**src/rtl/translate_seq.sv**
```systemverilog
// Y86/MIPS micro-op translator: expands pushl/popl/call/ret into two micro-ops and buffers them in a FIFO.
// Optional macro TRANSLATE_SEQ_BYPASS_EN lets the incoming micro-op skip an empty queue in the same cycle.
module translate_seq #(
    parameter int          DEPTH  = 4,
    parameter logic [4:0]  SP_REG = 5'd4
) (
    input  logic        clk,
    input  logic        clrn,
    input  logic        flush,
    input  logic        in_valid,
    output logic        in_ready,
    input  logic        mode,
    input  logic [47:0] inst,
    input  logic [31:0] next_inst_pc,
    input  logic [54:0] in_uop,
    output logic        out_valid,
    input  logic        out_ready,
    output logic [54:0] out_uop,
    output logic        out_last,
    output logic [4:0]  count
);

    localparam int PTR_W = $clog2(DEPTH);

    localparam logic [3:0] ALU_ADD = 4'b0000;
    localparam logic [3:0] ALU_OR  = 4'b0101;

    localparam logic [3:0] IC_CALL = 4'h8;
    localparam logic [3:0] IC_RET  = 4'h9;
    localparam logic [3:0] IC_PUSH = 4'hA;
    localparam logic [3:0] IC_POP  = 4'hB;

    typedef struct packed {
        logic [3:0]  aluc;
        logic [4:0]  ra;
        logic [4:0]  rb;
        logic [4:0]  rn;
        logic [31:0] imm;
        logic        m2reg;
        logic        wmem;
        logic        wreg;
        logic        useimm;
    } uop_t;

    typedef enum logic {IDLE, EXP} state_t;

    state_t             r_state;
    uop_t               r_u1;
    logic [PTR_W-1:0]   r_head;
    logic [PTR_W-1:0]   r_tail;
    logic [4:0]         r_count;
    logic [55:0]        r_mem [DEPTH];

    uop_t               w_u0;
    uop_t               w_u1;
    logic               w_expand;
    logic [4:0]         w_ra_reg;
    logic               w_accept;
    logic               w_pop;
    logic               w_push;
    uop_t               w_push_uop;
    logic               w_push_last;
    logic               w_bypass;
    logic               w_bypass_take;
    logic               w_unused;

    function automatic uop_t mk_uop(input logic [3:0] aluc, input logic [4:0] ra,
                                    input logic [4:0] rb, input logic [4:0] rn,
                                    input logic [31:0] imm, input logic m2reg,
                                    input logic wmem, input logic wreg);
        return '{aluc: aluc, ra: ra, rb: rb, rn: rn, imm: imm,
                 m2reg: m2reg, wmem: wmem, wreg: wreg, useimm: 1'b1};
    endfunction

    function automatic logic [PTR_W-1:0] ptr_inc(input logic [PTR_W-1:0] p);
        return (p == PTR_W'(DEPTH - 1)) ? '0 : p + 1'b1;
    endfunction

    assign w_ra_reg = {1'b0, inst[15:12]};
    assign w_unused = ^{inst[47:16], inst[11:8], inst[3:0]};

    // NOTE: every signal written here gets a default first, so no path leaves a latch behind.
    always_comb begin
        w_u0     = uop_t'(in_uop);
        w_u1     = '0;
        w_expand = 1'b0;
        if (mode) begin
            case (inst[7:4])
                IC_PUSH: begin
                    w_expand = 1'b1;
                    w_u0 = mk_uop(ALU_ADD, SP_REG, 5'd0, SP_REG, 32'hFFFF_FFFC, 1'b0, 1'b0, 1'b1);
                    w_u1 = mk_uop(ALU_ADD, SP_REG, w_ra_reg, 5'd0, 32'd0, 1'b0, 1'b1, 1'b0);
                end
                IC_POP: begin
                    w_expand = 1'b1;
                    w_u0 = mk_uop(ALU_ADD, SP_REG, 5'd0, w_ra_reg, 32'd0, 1'b1, 1'b0, 1'b1);
                    w_u1 = mk_uop(ALU_ADD, SP_REG, 5'd0, SP_REG, 32'd4, 1'b0, 1'b0, 1'b1);
                end
                IC_CALL: begin
                    w_expand = 1'b1;
                    w_u0 = mk_uop(ALU_ADD, SP_REG, 5'd0, SP_REG, 32'hFFFF_FFFC, 1'b0, 1'b0, 1'b1);
                    w_u1 = mk_uop(ALU_OR, 5'd0, SP_REG, 5'd0, next_inst_pc, 1'b0, 1'b1, 1'b0);
                end
                IC_RET: begin
                    w_expand = 1'b1;
                    w_u0 = mk_uop(ALU_ADD, SP_REG, 5'd0, 5'd0, 32'd0, 1'b1, 1'b0, 1'b0);
                    w_u1 = mk_uop(ALU_ADD, SP_REG, w_ra_reg, SP_REG, 32'd4, 1'b0, 1'b0, 1'b1);
                end
                default: ;
            endcase
        end
    end

    assign in_ready = (r_state == IDLE) && (r_count < 5'(DEPTH));
    assign w_accept = in_valid && in_ready && !flush;
    assign w_pop    = out_ready && (r_count != 5'd0) && !flush;

`ifdef TRANSLATE_SEQ_BYPASS_EN
    assign w_bypass = (r_state == IDLE) && (r_count == 5'd0) && in_valid && !flush;
`else
    assign w_bypass = 1'b0;
`endif
    assign w_bypass_take = w_bypass && out_ready;

    always_comb begin
        w_push      = 1'b0;
        w_push_uop  = w_u0;
        w_push_last = !w_expand;
        if (r_state == IDLE) begin
            w_push = w_accept && !w_bypass_take;
        end else begin
            // A full queue can still take U1 in a cycle where the head leaves.
            w_push      = !flush && ((r_count < 5'(DEPTH)) || w_pop);
            w_push_uop  = r_u1;
            w_push_last = 1'b1;
        end
    end

    always_comb begin
        out_valid = (r_count != 5'd0) || w_bypass;
        out_uop   = '0;
        out_last  = 1'b0;
        if (r_count != 5'd0) begin
            out_uop  = r_mem[r_head][55:1];
            out_last = r_mem[r_head][0];
        end else if (w_bypass) begin
            out_uop  = w_u0;
            out_last = !w_expand;
        end
    end

    assign count = r_count;

    // NOTE: queue storage has no reset; occupancy lives in r_count and out_uop is masked while empty.
    always_ff @(posedge clk) begin
        if (w_push) begin
            r_mem[r_tail] <= {w_push_uop, w_push_last};
        end
    end

    always_ff @(posedge clk or negedge clrn) begin
        if (!clrn) begin
            r_state <= IDLE;
            r_u1    <= '0;
            r_head  <= '0;
            r_tail  <= '0;
            r_count <= '0;
        end else if (flush) begin
            r_state <= IDLE;
            r_u1    <= '0;
            r_head  <= '0;
            r_tail  <= '0;
            r_count <= '0;
        end else begin
            if (w_push) r_tail <= ptr_inc(r_tail);
            if (w_pop)  r_head <= ptr_inc(r_head);
            case ({w_push, w_pop})
                2'b10:   r_count <= r_count + 5'd1;
                2'b01:   r_count <= r_count - 5'd1;
                default: ;
            endcase
            case (r_state)
                IDLE: if (w_accept && w_expand) begin
                    r_u1    <= w_u1;
                    r_state <= EXP;
                end
                EXP:  if (w_push) r_state <= IDLE;
                default: r_state <= IDLE;
            endcase
        end
    end

endmodule

```
**config.mk**
```make
export PLATFORM = ihp-sg13g2
export DESIGN_NAME = translate_seq
export DESIGN_NICKNAME = d
export VERILOG_FILES = /design/src/rtl/translate_seq.sv
export SDC_FILE = /design/constraint.sdc
export NUM_CORES = 1
export LEC_CHECK = 0
export ABC_AREA = 1
export BUFFER_PORTS_ARGS = -buffer_cell sg13g2_buf_2
export CORE_UTILIZATION = 50
export CTS_CLUSTER_DIAMETER = 200
export DETAILED_ROUTE_END_ITERATION = 10
export PLACE_DENSITY = 0.73
export SLEW_MARGIN = 20
export SYNTH_ARGS = -nofsm -noshare
export SYNTH_HDL_FRONTEND = slang
export SYNTH_SLANG_ARGS = --single-unit
```
**constraint.sdc**
```tcl
create_clock -name clk -period 1.69 [get_ports clk]
set_clock_uncertainty 0.05 [all_clocks]
set_input_delay 0.338 -clock clk [delete_from_list [all_inputs] [get_ports clk]]
set_output_delay 0.338 -clock clk [all_outputs]
set_load 0.02 [all_outputs]
```
== Word level (Yosys, flattened, before mapping) ==
Memories as Yosys holds them, arrays and structs flattened.
Index checks and enable logic that the tools add are counted.

* Bitwise operators: 1
* Divide/modulo/power cells: 0
* Mux-type cells: 28
* Equality and inequality tests: 9
* Add/subtract/negate cells: 4
* $lt $le $gt $ge: 1
* Shifts and indexed selects: 0
* Reduce and logical (&&, ||, !) cells: 18
* $mul: 0

{| class="wikitable"
|+ Operators with widths
! cell !! count
|-
| $mux 55 || 6
|-
| $pmux 54 s4 || 1
|-
| $pmux 55 s3 || 1
|-
| $mux 54 || 1
|-
| $eq 4x4->1 const B || 4
|-
| $mux 2 || 6
|-
| $mux 1 || 10
|-
| $pmux 5 s2 || 1
|-
| $logic_and 1x1->1 || 7
|-
| $eq 2x2->1 const B || 3
|-
| $reduce_bool 2->1 || 3
|-
| $add 5x1->5 const B || 1
|-
| $lt 5x3->1 const B || 1
|-
| $mux 5 || 1
|-
| $reduce_bool 5->1 || 1
|-
| $sub 5x1->5 const B || 1
|-
| $add 2x1->2 const B || 2
|-
| $reduce_or 4->1 || 1
|-
| $reduce_bool 3->1 || 1
|-
| $eq 2x1->1 const B || 1
|-
| $logic_not 1->1 || 2
|-
| $ne 2x2->1 const B || 1
|-
| $pmux 1 s2 || 1
|-
| $reduce_and 2->1 || 1
|-
| 3 further kinds || 3
|}

* Output and inout bits: 63
* Memories kept: 1
* Latch bits: 0
* Memory bits (read-only): 0
* Register bits after elaboration: 65
* Bits in writable memories: 224

{| class="wikitable"
|+ Memories
! name !! words !! bits a word !! read ports !! clocked after Yosys merged registers in !! write ports !! line !! text
|-
| r_mem || 4 || 56 || 1 || 0 || 1 || 52 || <nowiki>logic [55:0] r_mem [DEPTH];</nowiki>
|}

== Logic depth before layout (Yosys ltp) ==
Gate-level depths: netlist (run 1).

* Depth after elaboration: 9
* Gate-level depth with buffers: 15
* Gate-level depth less buffers: 14

== Least setup slack after synthesis (run 1) ==
No wires, ideal clock.

* Path type: input to register
* Start point: input flush
* End point: register r_count[4], in the netlist count[4]
* Arrival time: 1299 ps
* Path slack: 222 ps
* Setup time: 118 ps
* Stages on the path: 13
* Required time: 1522 ps
* Buffers on the path: 2
* Cells stage by stage: buf_2 > inv_1 > nand3_1 > buf_2 > nor2b_1 > nor2b_1 > o21ai_1 > nand3_1 > nand2_2 > nand2_2 > nand2_2 > nand2_2 > nor2b_2

* Word-level cells in the longest chain between the ends: 8

{| class="wikitable"
|+ RTL lines
! element !! line !! text
|-
| start: declaration || 9 || <nowiki>input logic flush,</nowiki>
|-
| $logic_not 1->1 || 115, 116, 133 ||
|-
| $logic_and 1x1->1 || 116 || <nowiki>assign w_pop = out_ready && (r_count != 5'd0) && !flush;</nowiki>
|-
| $logic_or 1x1->1 || 133 || <nowiki>w_push = !flush && ((r_count < 5'(DEPTH)) || w_pop);</nowiki>
|-
| $logic_and 1x1->1 || 133 ||
|-
| $mux 1 || 129 || <nowiki>if (r_state == IDLE) begin</nowiki>
|-
| $eq 2x1->1 or $eq 2x2->1 (tied branches) || 177 || <nowiki>case ({w_push, w_pop})</nowiki>
|-
| $pmux 5 s2 || 177 ||
|-
| $mux 5 || 168 || <nowiki>end else if (flush) begin</nowiki>
|-
| end signal: assignment || 178 || <nowiki>2'b10: r_count <= r_count + 5'd1;</nowiki>
|-
| end signal: assignment || 179 || <nowiki>2'b01: r_count <= r_count - 5'd1;</nowiki>
|-
| end: declaration || 51 || <nowiki>logic [4:0] r_count;</nowiki>
|}

Several ways; a longest one is shown, not always the timed one.
A chain may end at the register's enable or synchronous reset.

== Worst setup path in the final report (run 1) ==
* Start point: register r_head[0]
* End point: output out_uop[24]

* Word-level cells in the longest chain between the ends: 2

{| class="wikitable"
|+ RTL lines
! element !! line !! text
|-
| start: declaration || 49 || <nowiki>logic [PTR_W-1:0] r_head;</nowiki>
|-
| start signal: assignment || 176 || <nowiki>if (w_pop) r_head <= ptr_inc(r_head);</nowiki>
|-
| $mem_v2 4x56 || n/a ||
|-
| $mux 55 || 143 || <nowiki>if (r_count != 5'd0) begin</nowiki>
|-
| end: declaration || 18 || <nowiki>output logic [54:0] out_uop,</nowiki>
|}

No other way between the ends.

==> run_summary.xml, run 1 <==
<?xml version="1.0" encoding="UTF-8"?>
<metrics>
  <group name="setup_path">
    <metric name="crit_chain" unit="">buf_2, buf_2, a21oi_1, o21ai_1, a21oi_1, buf_2</metric>
    <metric name="worst_path_most_repeated_cell" unit="">sg13g2_buf_2</metric>
    <metric name="crit_type" unit="">reg2out</metric>
    <metric name="worst_path_max_delay_cell" unit="">sg13g2_dfrbpq_2</metric>
    <metric name="r2r_slack" unit="ps">120</metric>
    <metric name="critical_path.endpoint_type" unit="">output pin</metric>
    <metric name="worstPathArrival" unit="ps">1270</metric>
    <metric name="cp.required" unit="ps">1300</metric>
    <metric name="reg2reg_from" unit="">count[3]</metric>
    <metric name="ff2ff_path_depth" unit="">14</metric>
    <metric name="crit_path_max_incr_delay" unit="ps">240</metric>
    <metric name="critical_path.startpoint_type" unit="">flop</metric>
    <metric name="timing.critical_path.fanout_max" unit="">8</metric>
    <metric name="rr_endpoint" unit="">count[2]</metric>
  </group>
  <group name="placement">
    <metric name="port_buffers" unit="">163</metric>
    <metric name="place_hpwl" unit="µm">40150</metric>
    <metric name="gp_congestion" unit="">0.5004</metric>
    <metric name="dpl_cell_area" unit="µm²">28600</metric>
    <metric name="dp_slack" unit="ps">-115.1</metric>
  </group>
  <group name="sta">
    <metric name="achievable-frequency" unit="GHz">0.6026</metric>
    <metric name="final_critical_period" unit="ps">1660</metric>
    <metric name="timing.final.max_slew_violations" unit="">0</metric>
    <metric name="final.period_utilization" unit="%">98.20</metric>
    <metric name="fanout_violations" unit="">0</metric>
    <metric name="hold_viol_final" unit="">0</metric>
    <metric name="worst_slew_margin_rel" unit="%">87.13</metric>
    <metric name="grt_setup_unrepaired" unit="">yes</metric>
    <metric name="timing.final.setup_violations" unit="">0</metric>
    <metric name="worst_pin_slew" unit="ps">322.8</metric>
    <metric name="setup_ws" unit="ps">30.46</metric>
  </group>
  <group name="route">
    <metric name="route.detailed.vias_per_inst" unit="">5.727</metric>
    <metric name="drc" unit="">0</metric>
    <metric name="num_vias" unit="">11620</metric>
    <metric name="drt_iter0_drc" unit="">724</metric>
    <metric name="antenna_left" unit="">0</metric>
    <metric name="drt_first_pass_iters" unit="">5</metric>
    <metric name="route.detailed.wl_per_inst" unit="µm">26.18</metric>
    <metric name="detailed_route_wl" unit="µm">53120</metric>
  </group>
  <group name="pwr">
    <metric name="leakagePower" unit="nW">1202</metric>
    <metric name="vdd_ir_drop_max" unit="µV">22370</metric>
    <metric name="powerDensity" unit="nW/µm²">874.9</metric>
  </group>
  <group name="clocking">
    <metric name="cts_inserted_buffers" unit="">44</metric>
    <metric name="tritoncts" unit="">done</metric>
    <metric name="clk_pin_slew_worst_paths" unit="ps">30</metric>
    <metric name="worst_skew_pair.late_latency" unit="ps">310</metric>
    <metric name="cts_num_sinks" unit="">275</metric>
    <metric name="clockRootBuffer" unit="">sg13g2_buf_8</metric>
    <metric name="ctsHtreeMaxLevel" unit="">3</metric>
    <metric name="cts_max_path_buffers" unit="">3</metric>
    <metric name="cts-hold-fix-buffers" unit="">0</metric>
  </group>
  <group name="finish">
    <metric name="area.growth.synth_to_final" unit="%">32.51</metric>
    <metric name="fin_area" unit="µm²">32020</metric>
    <metric name="final_nets" unit="">2166</metric>
    <metric name="layout.cells.most_common_list" unit="">270 x sg13g2_dfrbpq_1, 239 x sg13g2_o21ai_1, 224 x sg13g2_tiehi, 217 x sg13g2_buf_2, 166 x sg13g2_inv_1</metric>
    <metric name="layout.cells.most_common" unit="">sg13g2_dfrbpq_1</metric>
    <metric name="num-fill-cells" unit="">2225</metric>
    <metric name="drive_above_1_share" unit="%">21.44</metric>
    <metric name="antenna-diode-count" unit="">0</metric>
  </group>
  <group name="die">
    <metric name="fp.coreArea" unit="µm²">47260</metric>
    <metric name="floorplan.die_area" unit="µm²">64940</metric>
    <metric name="floorplan.die.width" unit="µm">254.8</metric>
    <metric name="std_cell_rows" unit="">57</metric>
    <metric name="design.portCount" unit="">204</metric>
    <metric name="die_h" unit="µm">254.8</metric>
    <metric name="floorplan.initialDensity" unit="%">51.12</metric>
    <metric name="tap-cell-count" unit="">0</metric>
  </group>
  <group name="synth">
    <metric name="number_of_storage_elements_in_the_synthesis_netlist" unit="">275</metric>
    <metric name="syn-cell-area" unit="µm²">24160</metric>
    <metric name="yosys_warnings" unit="">1</metric>
    <metric name="synth_cell_types" unit="">27</metric>
    <metric name="mapped_cells" unit="">1470</metric>
    <metric name="fraction_of_the_yosys_area_taken_by_sequential_cells" unit="%">55.76</metric>
    <metric name="syn_area_per_cell" unit="µm²">16.44</metric>
  </group>
  <group name="global_routing">
    <metric name="first_global_vias" unit="">11740</metric>
    <metric name="grt_antenna_before_repair" unit="">0</metric>
    <metric name="gr-total-overflow" unit="">0</metric>
    <metric name="grt_pass1_wl" unit="µm">80210</metric>
    <metric name="grt_max_degree" unit="">9</metric>
    <metric name="grt_util_all_layers" unit="%">10.46</metric>
  </group>
  <group name="hold_path">
    <metric name="hold_end" unit="">r_u1[14]</metric>
    <metric name="min_from" unit="">next_inst_pc[10]</metric>
    <metric name="hold_path_depth" unit="">3</metric>
    <metric name="hold_path_class" unit="">in2reg</metric>
  </group>
  <group name="run_status">
    <metric name="status" unit="">completed</metric>
  </group>
  <group name="job">
    <metric name="cap_viol_max_count" unit="">0</metric>
  </group>
</metrics>
critical path: cells and delay by family, from the launching register on:
kind | cells | cell delay [ps]
AOI/OAI and AO/OA | 3 | 310
buffers and inverters | 3 | 420
DFF | 1 | 240
stage by stage:
step                      utilization, %  total power, mW  cells  hold slack (ps)  TNS, ps
final                              67.75            28.01   2029            149.0        0
after global placement             60.52            20.29   1961            231.8    -1660
after CTS                          65.39            26.68   2014            127.4   -19.86
after detailed placement           60.52            20.54   1961            236.9    -3441
after global routing               67.75            29.21   2029            117.5   -607.7
after floorplan                        -            17.40   1693            217.9        0
worst max path at each step:
stage	startpoint	end	cells past startpoint
floorplan	flush	count[4]	13
global placement	out_ready	r_mem[0][53]	12
detailed placement	out_ready	r_mem[0][53]	12
CTS	r_head[0]	out_uop[31]	7
global route	r_head[0]	out_uop[23]	8
finish	r_head[0]	out_uop[24]	6
timing repair:
item | in CTS | in global routing
setup buffers | 3 | 16
hold endpoints to repair | 0 | 0
resized for setup | 57 | 137
setup endpoints to repair | 93 | 125
pin swaps | 4 | 20
sequential cells by signal, indices dropped and copies added (netlist names):
name / count
r_u1: 41
r_mem: 224
r_state: 1
count: 5
r_tail: 2
r_head: 2
Yosys cell counts, drive strengths merged:
cell | count | share of area (%)
nor3 | 6 | 0.23
nor2 | 64 | 2.0
tiehi | 1 | 0.030
dfrbpq | 275 | 56
nand3b | 2 | 0.11
nor2b | 14 | 0.56
xnor2 | 1 | 0.060
nand2 | 156 | 4.8
buf | 115 | 4.0
mux2 | 88 | 6.6
o21ai | 239 | 9.0
inv | 172 | 3.9
a221oi | 2 | 0.12
a21oi | 213 | 8.0
a22oi | 41 | 1.8
nand2b | 22 | 0.83
nand4 | 2 | 0.090
nand3 | 55 | 2.1
a21o | 2 | 0.11
area by class of cell:
| type | instances | area [µm²] | share of cell area [%] |
|---|---|---|---|
| multi-input combinational | 907 | 9052 | 28.27 |
| inverter | 172 | 961.6 | 3.003 |
| tie | 224 | 1626 | 5.077 |
| sequential | 275 | 13480 | 42.10 |
| clock buffer | 50 | 2072 | 6.471 |
| timing repair buffer | 401 | 4826 | 15.07 |
power by group:
group / internal [mW] / switching (mW) / total (mW)
Sequential: 12.3 / 0.706 / 13.0
Clock: 3.90 / 1.95 / 5.85
Combinational: 4.32 / 4.85 / 9.17
Total: 20.5 / 7.51 / 28.0
layer usage:
layer | global-route usage, % | wire (µm)
Metal5 | 0 | 1
Metal4 | 0.1067 | 1802
Metal3 | 16.40 | 22620
Metal2 | 26.35 | 28700
cells by family after synthesis:
kind of cell              count (synthesis)  share of synthesized area [%]
AOI/OAI and AO/OA                       497                          19.06
xor gates and xnor gates                  1                        0.06008
other                                     1                        0.03004
DFF                                     275                          55.76
and+or+nand+nor                         321                          10.63
buffers and inverters                   287                          7.855
muxes                                    88                          6.609
Note: power is estimated with default switching activity, not from simulation.
==> inputs of run 2 (changes only) <==
Settings changed: CORE_UTILIZATION 50 to 45, CTS_CLUSTER_SIZE from default to 5, PLACE_DENSITY 0.73 to 0.67.
==> run_summary.xml, run 2 (same netlist as run 1, synthesis figures left out) <==
<?xml version="1.0" encoding="UTF-8"?>
<metrics>
  <group name="run_status">
    <metric name="status" unit="">completed</metric>
  </group>
  <group name="finish">
    <metric name="layout.cells.most_common" unit="">sg13g2_dfrbpq_1</metric>
    <metric name="finish.cell_count_without_fillers" unit="">2048</metric>
    <metric name="register_with_the_highest_flop_count" unit="">r_mem</metric>
    <metric name="antenna-diode-count" unit="">0</metric>
    <metric name="drive_above_1_share" unit="%">22.27</metric>
    <metric name="final_nets" unit="">2190</metric>
    <metric name="largest_register_ff_count" unit="">224</metric>
    <metric name="area.growth.synth_to_final" unit="%">36.47</metric>
    <metric name="layout.cells.most_common_list" unit="">269 x sg13g2_dfrbpq_1, 239 x sg13g2_o21ai_1, 224 x sg13g2_tiehi, 196 x sg13g2_buf_2, 167 x sg13g2_inv_1</metric>
  </group>
  <group name="die">
    <metric name="floorplan.die.width" unit="µm">266.7</metric>
    <metric name="floorplan.initialDensity" unit="%">46.05</metric>
    <metric name="tap-cell-count" unit="">0</metric>
    <metric name="design.portCount" unit="">204</metric>
    <metric name="std_cell_rows" unit="">60</metric>
    <metric name="fp.coreArea" unit="µm²">52470</metric>
    <metric name="floorplan.die_area" unit="µm²">71140</metric>
    <metric name="die_h" unit="µm">266.7</metric>
  </group>
  <group name="hold_path">
    <metric name="min_from" unit="">next_inst_pc[16]</metric>
    <metric name="hold_path_class" unit="">in2reg</metric>
    <metric name="hold_path_depth" unit="">3</metric>
    <metric name="hold_end" unit="">r_u1[20]</metric>
  </group>
  <group name="global_routing">
    <metric name="first_global_vias" unit="">11820</metric>
    <metric name="gr-total-overflow" unit="">0</metric>
    <metric name="grt_util_all_layers" unit="%">9.516</metric>
    <metric name="grt_antenna_before_repair" unit="">0</metric>
    <metric name="grt_max_degree" unit="">9</metric>
    <metric name="grt_pass1_wl" unit="µm">80940</metric>
  </group>
  <group name="sta">
    <metric name="final.period_utilization" unit="%">99.86</metric>
    <metric name="final_critical_period" unit="ps">1688</metric>
    <metric name="timing.final.max_slew_violations" unit="">0</metric>
    <metric name="grt_setup_unrepaired" unit="">yes</metric>
    <metric name="hold_viol_final" unit="">0</metric>
    <metric name="fanout_violations" unit="">0</metric>
    <metric name="timing.final.setup_violations" unit="">0</metric>
    <metric name="achievable-frequency" unit="GHz">0.5926</metric>
    <metric name="worst_pin_slew" unit="ps">268.1</metric>
    <metric name="fin_setup_tns" unit="ps">0</metric>
    <metric name="setup_ws" unit="ps">2.388</metric>
    <metric name="worst_slew_margin_rel" unit="%">89.31</metric>
  </group>
  <group name="pwr">
    <metric name="p_int" unit="mW">22.07</metric>
    <metric name="finalPower" unit="mW">29.90</metric>
    <metric name="leakagePower" unit="nW">1491</metric>
    <metric name="swShare" unit="%">26.18</metric>
    <metric name="power_dissipated_by_switching_net_loads" unit="mW">7.828</metric>
    <metric name="vdd_ir_drop_max" unit="µV">14460</metric>
    <metric name="powerDensity" unit="nW/µm²">906.6</metric>
    <metric name="combPwrFrac" unit="%">31.9</metric>
    <metric name="seqPwrFrac" unit="%">43.5</metric>
    <metric name="p_clk_share" unit="%">24.7</metric>
  </group>
  <group name="setup_path">
    <metric name="cp.required" unit="ps">1300</metric>
    <metric name="critical_path.startpoint_type" unit="">flop</metric>
    <metric name="worstPathArrival" unit="ps">1300</metric>
    <metric name="critical_path.endpoint_type" unit="">output pin</metric>
    <metric name="timing.critical_path.fanout_max" unit="">8</metric>
    <metric name="r2r_slack" unit="ps">150</metric>
    <metric name="rr_endpoint" unit="">count[4]</metric>
    <metric name="reg2reg_from" unit="">count[3]</metric>
    <metric name="crit_type" unit="">reg2out</metric>
    <metric name="ff2ff_path_depth" unit="">15</metric>
    <metric name="startpoint" unit="">r_head[0]</metric>
  </group>
  <group name="route">
    <metric name="route.detailed.wl_per_inst" unit="µm">26.09</metric>
    <metric name="antenna_left" unit="">0</metric>
    <metric name="num_vias" unit="">11540</metric>
    <metric name="route.detailed.vias_per_inst" unit="">5.635</metric>
    <metric name="detailed_route_wl" unit="µm">53440</metric>
    <metric name="drt_first_pass_iters" unit="">4</metric>
    <metric name="drc" unit="">0</metric>
    <metric name="drt_iter0_drc" unit="">612</metric>
  </group>
  <group name="clocking">
    <metric name="cts_num_sinks" unit="">275</metric>
    <metric name="clk_pin_slew_worst_paths" unit="ps">20</metric>
    <metric name="ctsHtreeMaxLevel" unit="">3</metric>
    <metric name="cts_max_path_buffers" unit="">3</metric>
    <metric name="worst_skew_pair.late_latency" unit="ps">330</metric>
    <metric name="clockRootBuffer" unit="">sg13g2_buf_8</metric>
    <metric name="tritoncts" unit="">done</metric>
    <metric name="cts-hold-fix-buffers" unit="">0</metric>
    <metric name="cts_inserted_buffers" unit="">64</metric>
  </group>
  <group name="placement">
    <metric name="port_buffers" unit="">163</metric>
    <metric name="gp_congestion" unit="">0.5217</metric>
    <metric name="place_inst" unit="">1967</metric>
    <metric name="place_hpwl" unit="µm">40710</metric>
    <metric name="dp_slack" unit="ps">-50.55</metric>
  </group>
  <group name="job">
    <metric name="cap_viol_max_count" unit="">0</metric>
  </group>
</metrics>
-- run 2: cell count changes in the layout (fill, tap and decap cells not counted), moves of 6 or more --
cell / previous run / this run
sg13g2_buf_1: 90 / 104
sg13g2_a21oi_1: 165 / 148
sg13g2_buf_2: 217 / 196
sg13g2_buf_8: 71 / 77
sg13g2_buf_16: 50 / 67
sg13g2_a21oi_2: 48 / 65
-- run 2: layer usage --
layer   GRT usage (%)  vias to the layer above  wire, µm
Metal2          23.49                     5227     28700
Metal5              0                        -        17
Metal3          15.22                      225     23410
Metal4         0.2040                        2      1310
Metal1              -                     6087         -
-- run 2: worst max-delay path by stage --
stage                               to
after CTS                  out_uop[11]
after floorplan               count[4]
after global placement    r_mem[0][42]
after detailed placement   out_uop[54]
final                      out_uop[33]
after global routing       out_uop[33]
-- run 2: final cells by class --
cell class / count / area [µm²]
tie: 224 / 1626
sequential: 275 / 13480
clock buffer: 65 / 2752
inverter: 172 / 959.8
fill: 2587 / 19500
multi-input combinational: 907 / 9141
timing repair buffer: 405 / 5013
-- run 2: metrics by stage --
stage / cell area, µm² / utilization, % / hold slack (ps)
after global routing: 32970 / 62.84 / 92.75
after floorplan: 25780 / - / 217.9
after CTS: 31780 / 60.56 / 104.8
after global placement: 28500 / 54.31 / 229.6
final: 32970 / 62.84 / 131.2
after detailed placement: 28510 / 54.33 / 232.5
-- run 2: repair_timing --
| action | in CTS | in global routing |
|---|---|---|
| setup endpoints to repair | 57 | 82 |
| pin swaps | 4 | 28 |
| setup buffers | 3 | 14 |
| gates resized for setup | 100 | 132 |
| hold endpoints to repair | 0 | 0 |
-- run 2: critical path, stage by stage (launching register included) --
cell             delay [ps]
sg13g2_dfrbpq_2         230
sg13g2_inv_4             60
sg13g2_buf_8             80
sg13g2_buf_16            80
sg13g2_buf_8             90
sg13g2_buf_8             80
sg13g2_o21ai_1          130
sg13g2_a21oi_2          110
sg13g2_buf_8            100
-- run 2: power by group through the flow --
stage	logic, mW	registers, mW	clock network, mW
2_1_floorplan	4.57	12.8	0
3_3_place_gp	7.23	13.0	0
3_5_place_dp	7.36	13.0	0
4_1_cts	8.07	13.0	7.42
5_1_grt	10.3	13.2	7.69
6_report	9.52	13.0	7.38
==> inputs of run 3 (changes only) <==
Settings changed: ABC_AREA 1 to default, PLACE_DENSITY 0.67 to 0.78.
==> run_summary.xml, run 3 <==
<?xml version="1.0" encoding="UTF-8"?>
<metrics>
  <group name="setup_path">
    <metric name="cp.required" unit="ps">1850</metric>
    <metric name="crit_chain" unit="">nor3_2, buf_2, a221oi_1, or4_1, buf_8, buf_2, mux2_1</metric>
    <metric name="cp_num_buf_inv" unit="">3</metric>
    <metric name="crit_path_max_incr_delay" unit="ps">370</metric>
    <metric name="ff2ff_path_depth" unit="">7</metric>
    <metric name="crit_type" unit="">reg2reg</metric>
    <metric name="worstPathArrival" unit="ps">1790</metric>
    <metric name="endpoint" unit="">r_mem[1][32]</metric>
    <metric name="startpoint" unit="">count[3]</metric>
    <metric name="cp.depth" unit="">7</metric>
    <metric name="timing.critical_path.fanout_max" unit="">8</metric>
    <metric name="worst_path_most_repeated_cell" unit="">sg13g2_buf_2</metric>
    <metric name="critical_path.endpoint_type" unit="">flop</metric>
    <metric name="path_delay_family" unit="">compound AO/OA/AOI/OAI gates</metric>
    <metric name="rr_endpoint" unit="">r_mem[1][32]</metric>
    <metric name="worst_path_max_delay_cell" unit="">sg13g2_a221oi_1</metric>
    <metric name="reg2reg_from" unit="">count[3]</metric>
    <metric name="critical_path.startpoint_type" unit="">flop</metric>
    <metric name="r2r_slack" unit="ps">60</metric>
  </group>
  <group name="synth">
    <metric name="netlist.area_leader.share" unit="%">55.89</metric>
    <metric name="yosys-top-cells-area" unit="">sg13g2_dfrbpq_1 56%, sg13g2_mux2_1 11%, sg13g2_mux4_1 8.9%, sg13g2_o21ai_1 4.7%, sg13g2_nand2_1 4.2%</metric>
    <metric name="synth_cell_types" unit="">31</metric>
    <metric name="most_frequent_cells_after_synthesis" unit="">275 x sg13g2_dfrbpq_1, 146 x sg13g2_mux2_1, 141 x sg13g2_nand2_1</metric>
    <metric name="synth_flop_cell" unit="">sg13g2_dfrbpq_1</metric>
    <metric name="syn_area_per_cell" unit="µm²">21.74</metric>
    <metric name="post-synth-top-count-cell" unit="">sg13g2_dfrbpq_1</metric>
    <metric name="yosys_warnings" unit="">1</metric>
    <metric name="post-synth-top-area-cell" unit="">sg13g2_dfrbpq_1</metric>
    <metric name="mapped_cells" unit="">1109</metric>
    <metric name="syn-cell-area" unit="µm²">24100</metric>
    <metric name="number_of_storage_elements_in_the_synthesis_netlist" unit="">275</metric>
    <metric name="fraction_of_the_yosys_area_taken_by_sequential_cells" unit="%">55.89</metric>
  </group>
  <group name="global_routing">
    <metric name="grt_max_degree" unit="">9</metric>
    <metric name="grt_pass1_wl" unit="µm">74150</metric>
    <metric name="grt_antenna_before_repair" unit="">0</metric>
    <metric name="grt_util_all_layers" unit="%">8.825</metric>
    <metric name="gr-total-overflow" unit="">0</metric>
    <metric name="first_global_vias" unit="">10180</metric>
  </group>
  <group name="clocking">
    <metric name="cts-hold-fix-buffers" unit="">0</metric>
    <metric name="worst_skew_pair.late_latency" unit="ps">330</metric>
    <metric name="clockRootBuffer" unit="">sg13g2_buf_8</metric>
    <metric name="cts_inserted_buffers" unit="">64</metric>
    <metric name="cts_max_path_buffers" unit="">3</metric>
    <metric name="tritoncts" unit="">done</metric>
    <metric name="clk_pin_slew_worst_paths" unit="ps">20</metric>
    <metric name="ctsHtreeMaxLevel" unit="">3</metric>
    <metric name="cts_num_sinks" unit="">275</metric>
  </group>
  <group name="sta">
    <metric name="hold_viol_final" unit="">0</metric>
    <metric name="timing.final.max_slew_violations" unit="">0</metric>
    <metric name="worst_pin_slew" unit="ps">405.9</metric>
    <metric name="grt_setup_unrepaired" unit="">yes</metric>
    <metric name="final.period_utilization" unit="%">96.30</metric>
    <metric name="fanout_violations" unit="">0</metric>
    <metric name="achievable-frequency" unit="GHz">0.6144</metric>
    <metric name="fin_hold_ws" unit="ps">142.0</metric>
    <metric name="worst_slew_margin_rel" unit="%">83.81</metric>
    <metric name="timing.final.setup_violations" unit="">0</metric>
    <metric name="final_critical_period" unit="ps">1627</metric>
  </group>
  <group name="finish">
    <metric name="layout.cells.most_common" unit="">sg13g2_dfrbpq_1</metric>
    <metric name="layout.cells.most_common_list" unit="">269 x sg13g2_dfrbpq_1, 224 x sg13g2_tiehi, 210 x sg13g2_buf_2, 146 x sg13g2_mux2_1, 140 x sg13g2_nand2_1</metric>
    <metric name="finish.cell_count_without_fillers" unit="">1647</metric>
    <metric name="fin_area" unit="µm²">30960</metric>
    <metric name="drive_above_1_share" unit="%">20.34</metric>
    <metric name="final_nets" unit="">1789</metric>
    <metric name="antenna-diode-count" unit="">0</metric>
    <metric name="area.growth.synth_to_final" unit="%">28.46</metric>
    <metric name="num-fill-cells" unit="">2591</metric>
    <metric name="largest_register_ff_count" unit="">224</metric>
    <metric name="register_with_the_highest_flop_count" unit="">r_mem</metric>
  </group>
  <group name="die">
    <metric name="floorplan.initialDensity" unit="%">46.03</metric>
    <metric name="fp.coreArea" unit="µm²">52360</metric>
    <metric name="std_cell_rows" unit="">60</metric>
    <metric name="tap-cell-count" unit="">0</metric>
    <metric name="die_h" unit="µm">266.4</metric>
    <metric name="floorplan.die_area" unit="µm²">70990</metric>
    <metric name="design.portCount" unit="">204</metric>
    <metric name="floorplan.die.width" unit="µm">266.4</metric>
  </group>
  <group name="pwr">
    <metric name="powerDensity" unit="nW/µm²">892.0</metric>
    <metric name="leakagePower" unit="nW">1577</metric>
    <metric name="vdd_ir_drop_max" unit="µV">13380</metric>
    <metric name="finalPower" unit="mW">27.62</metric>
  </group>
  <group name="hold_path">
    <metric name="hold_path_depth" unit="">3</metric>
    <metric name="hold_path_class" unit="">in2reg</metric>
  </group>
  <group name="route">
    <metric name="route.detailed.vias_per_inst" unit="">5.885</metric>
    <metric name="drc" unit="">0</metric>
    <metric name="detailed_route_wl" unit="µm">48870</metric>
    <metric name="drt_first_pass_iters" unit="">4</metric>
    <metric name="antenna_left" unit="">0</metric>
    <metric name="route.detailed.wl_per_inst" unit="µm">29.67</metric>
    <metric name="num_vias" unit="">9692</metric>
    <metric name="drt_iter0_drc" unit="">481</metric>
  </group>
  <group name="placement">
    <metric name="gp_congestion" unit="">0.5273</metric>
    <metric name="port_buffers" unit="">163</metric>
    <metric name="place_hpwl" unit="µm">37700</metric>
    <metric name="dpl_cell_area" unit="µm²">27840</metric>
    <metric name="place_inst" unit="">1565</metric>
  </group>
  <group name="run_status">
    <metric name="status" unit="">completed</metric>
  </group>
  <group name="job">
    <metric name="cap_viol_max_count" unit="">0</metric>
  </group>
</metrics>
[run 3: cell count changes after synthesis, moves of 56 or more]
| cell | delta |
|---|---|
| sg13g2_a21oi_1 | -169 |
| sg13g2_inv_1 | -159 |
| sg13g2_o21ai_1 | -114 |
| sg13g2_and2_1 | +91 |
| sg13g2_mux2_1 | +58 |
| sg13g2_mux4_1 | +56 |
[run 3: cell families (layout without fill, tap and decap cells)]
group,after synthesis,in the layout,synth area share (%)
DFF,275,275,55.89
other,1,224,0.03011
buffers and inverters,109,424,4.787
AOI/OAI and AO/OA,218,218,8.865
and+or+nand+nor,300,300,10.34
xor gates and xnor gates,4,4,0.2409
muxes,202,202,19.84
[run 3: worst min-delay path: stages]
cell and delay (ps):
sg13g2_buf_2 60, sg13g2_nand2_1 40, sg13g2_o21ai_1 50
[run 3: how the worst min path moves through the flow]
stage,slack (ps),endpoint,start
after floorplan,210,r_mem[1][0],r_mem[1][0]
after global placement,220,r_mem[1][6],r_mem[1][6]
after detailed placement,230,r_mem[1][46],r_mem[1][46]
after CTS,120,r_u1[17],next_inst_pc[13]
after global routing,110,r_u1[17],next_inst_pc[13]
final,140,r_u1[44],inst[15]
[run 3: report_power, final]
| part | switching (mW) | internal (mW) |
|---|---|---|
| combinational | 3.51 | 3.91 |
| clock | 2.21 | 5.16 |
| sequential | 0.795 | 12.0 |
| total | 6.51 | 21.1 |
[run 3: routing by layer]
metal   routed length, µm  track usage, %  up-vias
Metal5                  0               0        -
Metal4               1138          0.1624        0
Metal3              20880           13.57      169
Metal2              26860           22.51     4487
Metal1                  -               -     5036
[run 3: area by class of cell]
| class | count | area (µm²) | area share (%) |
|---|---|---|---|
| Timing Repair Buffer | 349 | 3565 | 11.51 |
| Multi-Input combinational cell | 724 | 9484 | 30.63 |
| Sequential cell | 275 | 13480 | 43.54 |
| Tie cell | 224 | 1626 | 5.250 |
| Inverter | 10 | 54.43 | 0.1758 |
| Clock buffer | 65 | 2752 | 8.889 |
[run 3: metrics by stage]
step	utilization [%]	setup slack, ps	TNS [ps]
2_1_floorplan	-	225.0	0
5_1_grt	59.13	-8.974	-30.58
3_5_place_dp	53.16	-50.98	-1587
4_1_cts	58.59	-33.11	-51.60
3_3_place_gp	53.16	-28.66	-516.1
6_report	59.13	62.52	0
[run 3: what timing repair did]
| action | CTS | global route |
|---|---|---|
| endpoints found under the setup margin | 75 | 187 |
| gates resized for setup | 20 | 34 |
| setup buffers | 2 | 15 |
| endpoints found under the hold margin | 0 | 0 |
| pin swaps | 2 | 6 |
